==> src/rtl/alu_issue_ctrl.sv <==
// ---------------------------------------------------------------------------
// alu_issue_ctrl
//
// Sequencing stage that sits directly in front of a combinational ALU.
// Holds a 2**REG_AW x DATA_W operand register file, accepts one operation
// at a time over a valid/ready handshake, presents registered operands and
// the opcode to the ALU, captures the ALU result and writes it back.
// Each operation walks IDLE -> EXEC -> WB, so one operation every 3 cycles.
//
// Ports:
//   clk, rst                 clock, synchronous active-high reset
//   req_valid/req_ready      request handshake
//   req_op/ra/rb/rd          opcode, source registers, destination register
//   ld_en/ld_addr/ld_data    side load port (writes in any state)
//   alu_a/alu_b/alu_op       registered operands and opcode to the ALU
//   alu_out                  combinational ALU result
//   done/done_err            completion pulse / illegal-opcode flag
//   done_rd/done_data        destination and result of completed op
//   dbg_addr/dbg_data        combinational debug read of the register file
//
// Optional feature: define ALU_ISSUE_R0_ZERO_EN to hard-wire register 0
// to zero (reads return 0, writes from WB or the load port are dropped).
// ---------------------------------------------------------------------------
module alu_issue_ctrl #(
  parameter int DATA_W = 32,
  parameter int REG_AW = 3,
  parameter int OP_W   = 5
) (
  input  logic              clk,
  input  logic              rst,
  input  logic              req_valid,
  output logic              req_ready,
  input  logic [OP_W-1:0]   req_op,
  input  logic [REG_AW-1:0] req_ra,
  input  logic [REG_AW-1:0] req_rb,
  input  logic [REG_AW-1:0] req_rd,
  input  logic              ld_en,
  input  logic [REG_AW-1:0] ld_addr,
  input  logic [DATA_W-1:0] ld_data,
  output logic [DATA_W-1:0] alu_a,
  output logic [DATA_W-1:0] alu_b,
  output logic [OP_W-1:0]   alu_op,
  input  logic [DATA_W-1:0] alu_out,
  output logic              done,
  output logic              done_err,
  output logic [REG_AW-1:0] done_rd,
  output logic [DATA_W-1:0] done_data,
  input  logic [REG_AW-1:0] dbg_addr,
  output logic [DATA_W-1:0] dbg_data
);

  localparam int NREG = 1 << REG_AW;

  // Legal opcodes are the contiguous range ADD (0x01) .. NOR (0x06).
  localparam logic [OP_W-1:0] OP_FIRST = OP_W'(1);
  localparam logic [OP_W-1:0] OP_LAST  = OP_W'(6);

  typedef enum logic [1:0] {IDLE, EXEC, WB} state_t;

  state_t            state_q, state_d;
  logic [DATA_W-1:0] rf_q [NREG];
  logic [DATA_W-1:0] rf_d [NREG];
  logic [DATA_W-1:0] a_q, a_d;
  logic [DATA_W-1:0] b_q, b_d;
  logic [OP_W-1:0]   op_q, op_d;
  logic [REG_AW-1:0] rd_q, rd_d;
  logic [DATA_W-1:0] result_q, result_d;
  logic              err_q, err_d;

  logic [DATA_W-1:0] read_a, read_b, read_dbg;
  logic              op_legal;

  // Register-file read ports. With the zero-register option, address 0
  // reads as 0 regardless of storage contents.
  always_comb begin
    read_a   = rf_q[req_ra];
    read_b   = rf_q[req_rb];
    read_dbg = rf_q[dbg_addr];
`ifdef ALU_ISSUE_R0_ZERO_EN
    if (req_ra == '0)   read_a   = '0;
    if (req_rb == '0)   read_b   = '0;
    if (dbg_addr == '0) read_dbg = '0;
`endif
  end

  assign op_legal = (op_q >= OP_FIRST) && (op_q <= OP_LAST);

  // Next-state and register-file update. The WB write is applied after the
  // load-port write so that a same-address collision keeps the WB value.
  // Operands are taken from rf_q, so a load in the accept cycle is not seen.
  always_comb begin
    state_d  = state_q;
    a_d      = a_q;
    b_d      = b_q;
    op_d     = op_q;
    rd_d     = rd_q;
    result_d = result_q;
    err_d    = err_q;
    rf_d     = rf_q;

    if (ld_en) rf_d[ld_addr] = ld_data;

    case (state_q)
      IDLE: begin
        if (req_valid && req_ready) begin
          a_d     = read_a;
          b_d     = read_b;
          op_d    = req_op;
          rd_d    = req_rd;
          state_d = EXEC;
        end
      end
      EXEC: begin
        // Result is captured even for an illegal opcode; only writeback is
        // suppressed.
        result_d = alu_out;
        err_d    = ~op_legal;
        state_d  = WB;
      end
      WB: begin
        if (!err_q) rf_d[rd_q] = result_q;
        state_d = IDLE;
      end
      default: state_d = IDLE;
    endcase

`ifdef ALU_ISSUE_R0_ZERO_EN
    rf_d[0] = '0;
`endif
  end

  always_ff @(posedge clk) begin
    if (rst) begin
      state_q  <= IDLE;
      a_q      <= '0;
      b_q      <= '0;
      op_q     <= '0;
      rd_q     <= '0;
      result_q <= '0;
      err_q    <= 1'b0;
      for (int i = 0; i < NREG; i++) rf_q[i] <= '0;
    end else begin
      state_q  <= state_d;
      a_q      <= a_d;
      b_q      <= b_d;
      op_q     <= op_d;
      rd_q     <= rd_d;
      result_q <= result_d;
      err_q    <= err_d;
      rf_q     <= rf_d;
    end
  end

  // Reset masks ready and done combinationally so an aborted operation
  // never signals completion on the reset cycle itself.
  assign req_ready = (state_q == IDLE) && !rst;
  assign alu_a     = a_q;
  assign alu_b     = b_q;
  assign alu_op    = (state_q == EXEC) ? op_q : '0;
  assign done      = (state_q == WB) && !rst;
  assign done_err  = done && err_q;
  assign done_rd   = rd_q;
  assign done_data = result_q;
  assign dbg_data  = read_dbg;

endmodule

==> config.mk <==
export PLATFORM = asap7
export DESIGN_NAME = alu_issue_ctrl
export DESIGN_NICKNAME = d
export VERILOG_FILES = /design/src/rtl/alu_issue_ctrl.sv
export SDC_FILE = /design/constraint.sdc
export NUM_CORES = 1
export LEC_CHECK = 0
export BUFFER_PORTS_ARGS = -buffer_cell BUFx4_ASAP7_75t_R
export CORE_MARGIN = 2.5
export CORE_UTILIZATION = 30
export CORNER = TC
export DETAILED_ROUTE_END_ITERATION = 16
export GPL_TIMING_DRIVEN = 0
export PLACE_DENSITY_LB_ADDON = 0.08
export SETUP_SLACK_MARGIN = 2.0
export SLEW_MARGIN = 10
export SYNTH_ARGS = -nofsm -noshare
export SYNTH_HDL_FRONTEND = slang
export SYNTH_SLANG_ARGS = --single-unit
==> constraint.sdc <==
# times in ps, capacitances in fF
create_clock -name clk -period 347 [get_ports clk]
set_input_delay 34.7 -clock clk [delete_from_list [all_inputs] [get_ports clk]]
set_output_delay 34.7 -clock clk [all_outputs]
set_load 10 [all_outputs]
==> results of run 1 <==
==> what timing repair did <==
item | CTS | global route
hold buffers | 118 | 0
pin swaps | 16 | 13
endpoints found under the hold margin | 99 | 0
resized for setup | 54 | 11
setup endpoints to repair | 39 | 20
setup buffers | 68 | 5
==> through the flow <==
step	utilization, %	instances	hold WS [ps]	power [mW]
floorplan	-	3281	30.39	2.058
global placement	32.85	3824	56.99	2.350
detailed placement	32.85	3824	57.30	2.349
CTS	34.93	4052	0.03689	3.465
global route	34.98	4056	1.909	3.542
finish	34.98	4056	5.560	3.485
==> layout by cell type (no fill, tap or decap), drive strengths merged <==
master / n
AND2: 71
AND3: 6
AND4: 132
AND5: 69
AO21: 291
AO221: 96
AO32: 64
AOI211: 1
BUF: 840
DFFHQN: 363
INV: 346
NAND2: 497
NOR2: 74
OA21: 160
OA211: 520
OAI21: 31
OR3: 163
OR4: 6
==> area by class of cell <==
type | instances | area [sq um] | share of cell area [%]
flip-flops and latches | 363 | 106.0 | 24.49
clock buffers | 39 | 9.973 | 2.304
repair buffers | 408 | 38.13 | 8.807
multi-input cells | 2181 | 221.8 | 51.23
clock inverters | 4 | 0.3499 | 0.08083
inverters | 342 | 15.12 | 3.492
plain buffers | 393 | 32.03 | 7.399
well taps | 326 | 9.506 | 2.196
==> registers in the layout (all words and copies together) (netlist names) <==
signal / cells
alu_a: 32
alu_b: 32
done_data: 32
done_rd: 3
err_q: 1
op_q: 5
rf_q: 256
state_q: 2
==> worst min-delay path by stage <==
stage / start / to / cells after the start
finish: alu_out[19] / done_data[19] / 4
floorplan: rst / err_q / 1
global route: alu_out[19] / done_data[19] / 4
global placement: rst / err_q / 2
detailed placement: rst / err_q / 2
CTS: alu_out[19] / done_data[19] / 4
==> power by group <==
| group | internal (mW) | total, mW | switching [mW] |
|---|---|---|---|
| Clock | 0.602 | 1.12 | 0.520 |
| Combinational | 0.388 | 1.02 | 0.628 |
| Sequential | 1.32 | 1.35 | 0.0296 |
| Total | 2.31 | 3.48 | 1.18 |
==> kinds of logic after synthesis <==
kind of cell,synth area share [%]
flip-flops,28.23
buffers and inverters,12.61
AND/OR/NAND/NOR,25.10
AO/OA/AOI/OAI,34.06
==> worst max-delay path, stage by stage <==
cell	delay, ps
BUFx2	33
BUFx2	51
BUFx2	52
NOR2x1	20
AO21x1	25
AO21x1	21
OA21x2	31
BUFx6f	27
==> routing by layer <==
| layer | track usage [%] | vias up |
|---|---|---|
| M6 | 0.2406 | 0 |
| M3 | 26.74 | 3304 |
| M2 | 31.93 | 21771 |
| M1 | - | 12642 |
| M5 | 2.108 | 12 |
| M7 | 0 | - |
| M4 | 6.452 | 343 |
==> impl_metrics.json, run 1 <==
{
  "critPathKind": "in -> out",
  "yosys-top-cells-area": "DFFHQNx1 (28%), OA211x2 (16%), NAND2x1 (12%)",
  "post-route-period-util_pct": 100.2,
  "fin_area_sq_um": 432.9,
  "layout.nets": 3802,
  "ant_nets": 0,
  "drc": 0,
  "rrSetupSlack_ps": 15,
  "syn_area_sq_um": 374.9,
  "leakage_nw": 430.9,
  "fmax_ghz": 2.876,
  "die_area_sq_um": 1628,
  "synth_common_cells": "OA211x2 (520), NAND2x1 (495), DFFHQNx1 (363)",
  "cts_buffers": 25,
  "yosysMostFrequentCell": "OA211x2",
  "fin_setup_tns_ps": -0.7233,
  "clk_latency_ps": 103,
  "slew_headroom_pct": 55.90,
  "area.growth.synth_to_final_pct": 15.48,
  "io_pins": 227,
  "status": "finished, violations left",
  "async_flop_share_pct": 0,
  "netlist.area_leader.share_pct": 28.23,
  "antennaDiodeCount": 0,
  "grt_pass1_vias": 30557,
  "reg2reg_from": "state_q[0]",
  "crit_required_ps": 312,
  "viasPerCell": 9.387,
  "syn_area_per_cell_sq_um": 0.1143,
  "synth_largest_area_cell": "DFFHQNx1",
  "grt_overflow": 0,
  "vias": 38072,
  "hold_viol": 0,
  "first_pass_iters": 5,
  "ys_ff_latch": 363,
  "dp_slack_ps": 3.055,
  "setup_viol": 1,
  "setup.worst_path.start": "dbg_addr[1]",
  "ir_worst_vdd_v": 0.003329,
  "place_area_sq_um": 406.5,
  "cts_sinks": 363,
  "setup_ws_ps": -0.7233,
  "drive_gt1_share_pct": 43.62,
  "initial_core_util_pct": 30.29,
  "coreArea_sq_um": 1238,
  "gp_congestion": 0.6374,
  "drt-initial-drc-count": 1020,
  "wl_per_cell_um": 4.877,
  "yosys_warnings": 1,
  "endpoint_kind": "primary output",
  "start_kind": "primary input",
  "nFillCells": 6440,
  "slew_viol_final": 0,
  "synthesis.nets": 3369,
  "ff2ff_path_depth": 6,
  "maxCapViolCount": 0,
  "rr_endpoint": "rf_q[13]",
  "arrival_ps": 313,
  "violations": "setup timing",
  "clock_path_buffers": 3,
  "skew_ps": 9.625,
  "min_period_ps": 347.7,
  "wl_m3_um": 8923,
  "hp-class": "in -> reg",
  "cts_tree": "done",
  "die_y_um": 40.35,
  "core.rowCount": 130,
  "dp_hpwl_um": 14540,
  "tightest_slew_ps": 141.1,
  "top_layer": "M6",
  "cts_max_level": 1,
  "rsz0062_at_grt": "true",
  "numPortBuffers": 217,
  "p_per_area_nw_per_um2": 8050,
  "ys_types": 28,
  "grt_util_all_layers_pct": 13.84,
  "die_w_um": 40.35,
  "cp-endpoint": "dbg_data[30]",
  "routedLengthm2_um": 7686,
  "finalWirelength_um": 19780,
  "synth_seq_area_share_pct": 28.23,
  "ys.flop_type": "DFFHQNx1",
  "grt_max_degree": 21,
  "route.m4.wl_um": 2652,
  "syn_inst": 3281,
  "grt_pass1_wl_um": 25460,
  "cts-root-buf": "BUFx8",
  "clk_pin_slew_worst_paths_ps": 17,
  "crit_fanout": 10
}
No activity file was read; power rests on OpenSTA's default activity.
==> run 2, diff against run 1 <==
BUFFER_PORTS_ARGS = -buffer_cell BUFx2_ASAP7_75t_R   (was -buffer_cell BUFx4_ASAP7_75t_R)
==> impl_metrics.json, run 2 (same netlist as run 1, synthesis figures left out) <==
{
  "status": "completed",
  "crit_buf_inv": 4,
  "final_cell_mix": "BUFx2 (627), OA211x2 (520), NAND2x1 (495)",
  "cts_sinks": 363,
  "arrival_ps": 307,
  "skew_ps": 12.04,
  "drive_gt1_share_pct": 43.72,
  "slew_viol_final": 0,
  "grt_pass1_vias": 30644,
  "reg2reg_from": "done_rd[0]",
  "final_common_cell": "BUFx2",
  "gp_congestion": 0.6396,
  "setup_viol": 0,
  "slowest_delay_ps": 50,
  "clock_path_buffers": 3,
  "min_period_ps": 341.2,
  "grt_max_degree": 21,
  "clkPwrFrac_pct": 32.2,
  "initial_core_util_pct": 30.29,
  "die_area_sq_um": 1628,
  "dp_slack_ps": -1.047,
  "cts-root-buf": "BUFx8",
  "drc": 0,
  "tightest_slew_ps": 133.0,
  "crit_required_ps": 312,
  "wl_m3_um": 8947,
  "grt_util_all_layers_pct": 13.89,
  "coreArea_sq_um": 1238,
  "core.rowCount": 130,
  "fmax_ghz": 2.931,
  "nFillCells": 6500,
  "vias": 38204,
  "first_pass_iters": 6,
  "whs_endpoint": "alu_a[1]",
  "drt-initial-drc-count": 1010,
  "internal_power_mw": 2.273,
  "routedLengthm2_um": 7746,
  "antennaDiodeCount": 0,
  "area.growth.synth_to_final_pct": 13.96,
  "largest_reg_flops": 256,
  "viasPerCell": 9.412,
  "die_w_um": 40.35,
  "rr_endpoint": "rf_q[75]",
  "wl_per_cell_um": 4.913,
  "cts_tree": "done",
  "dp_hpwl_um": 14610,
  "critPathKind": "in -> out",
  "crit_family": "buffers and inverters",
  "numPortBuffers": 217,
  "ff2ff_path_depth": 5,
  "hold_start": "req_ra[2]",
  "grt_overflow": 0,
  "slowest_stage": "BUFx2",
  "grt_pass1_wl_um": 25500,
  "switching_share_pct": 34.10,
  "post-route-period-util_pct": 98.33,
  "p_switching_mw": 1.176,
  "clk_pin_slew_worst_paths_ps": 18,
  "start_kind": "primary input",
  "power_frac_comb_pct": 28.7,
  "rrSetupSlack_ps": 17,
  "route.m4.wl_um": 2703,
  "setup_ws_ps": 5.797,
  "ir_worst_vdd_v": 0.003214,
  "hold_viol": 0,
  "regMostFlops": "rf_q",
  "crit_fanout": 10,
  "ant_nets": 0,
  "seq_power_share_pct": 39.0,
  "hold-path-cell-count": 4,
  "slew_headroom_pct": 58.44,
  "fin_util_pct": 34.52,
  "layout.nets": 3804,
  "rsz0062_at_grt": "true",
  "leakage_nw": 418.0,
  "cts_max_level": 1,
  "endpoint_kind": "primary output",
  "io_pins": 227,
  "clk_latency_ps": 107,
  "path_cells": "BUFx2 -> BUFx2 -> BUFx3 -> NOR2x1 -> AO21x1 -> AO21x1 -> OA21x2 -> BUFx6f",
  "cts_buffers": 25,
  "die_y_um": 40.35,
  "total_power_mw": 3.450,
  "finalWirelength_um": 19940,
  "p_per_area_nw_per_um2": 8075,
  "maxCapViolCount": 0,
  "hp-class": "in -> reg"
}
-- run 2: changes by cell type in the layout (fill, tap and decap cells not counted), sizes merged --
cell / change
BUF: +3
-- run 2: final cells by class --
cell class | count | area, sq um | share of cell area, %
timing repair buffer | 409 | 32.37 | 7.576
clock inverter | 4 | 0.3499 | 0.08191
multi-input combinational | 2181 | 221.8 | 51.91
inverter | 342 | 15.12 | 3.539
clock buffer | 40 | 9.914 | 2.321
sequential | 363 | 106.1 | 24.83
tap | 326 | 9.506 | 2.225
buffer | 394 | 32.12 | 7.518
-- run 2: worst reg2reg max path, stage delays in order, from the launching register on --
cell	delay (ps)
DFFHQNx1	74
INVx2	27
AND4x1	72
NAND2x1	55
BUFx3	47
OA211x2	43
-- run 2: per-stage QoR --
stage / instance area [sq um] / hold slack, ps / TNS [ps] / instances
after global routing: 427.2 / 1.198 / -6.248 / 4059
after CTS: 426.5 / 0.4805 / -1.171 / 4055
after global placement: 400.2 / 54.01 / 0 / 3824
after floorplan: 374.9 / 30.39 / 0 / 3281
after detailed placement: 400.2 / 54.38 / -1.047 / 3824
final: 427.2 / 5.699 / 0 / 4059
-- run 2: how the worst max path moves through the flow --
stage           startpoint      endpoint  slack [ps]  cells past startpoint
2_1_floorplan   done_rd[1]      rf_q[33]          74                      5
3_3_place_gp   dbg_addr[1]  dbg_data[30]         0.4                      8
3_5_place_dp   dbg_addr[1]  dbg_data[30]          -1                      8
4_1_cts            rf_q[2]   dbg_data[2]        -0.7                      5
5_1_grt            rf_q[2]   dbg_data[2]          -4                      5
6_report       dbg_addr[1]   dbg_data[5]           6                      8
-- run 2: what timing repair did --
action                                  4_1_cts  5_1_grt
pin swaps                                    26       17
cloned                                        0        0
endpoints found under the hold margin        90        1
endpoints found under the setup margin       39       22
setup buffers                                69        3
resized for setup                            71       15
hold buffers                                119        1
-- run 2: routing by layer --
layer / up-vias / track usage, %
M7: - / 0
M1: 12647 / -
M6: 2 / 0.2181
M4: 370 / 6.164
M3: 3437 / 26.74
M5: 18 / 2.150
M2: 21730 / 32.45
-- run 2: power by group through the flow --
stage / registers (mW) / logic (mW) / clock network (mW)
2_1_floorplan: 1.39 / 0.670 / 0
3_3_place_gp: 1.39 / 0.926 / 0
3_5_place_dp: 1.39 / 0.926 / 0
4_1_cts: 1.35 / 0.973 / 1.11
5_1_grt: 1.35 / 1.01 / 1.15
6_report: 1.35 / 0.991 / 1.11
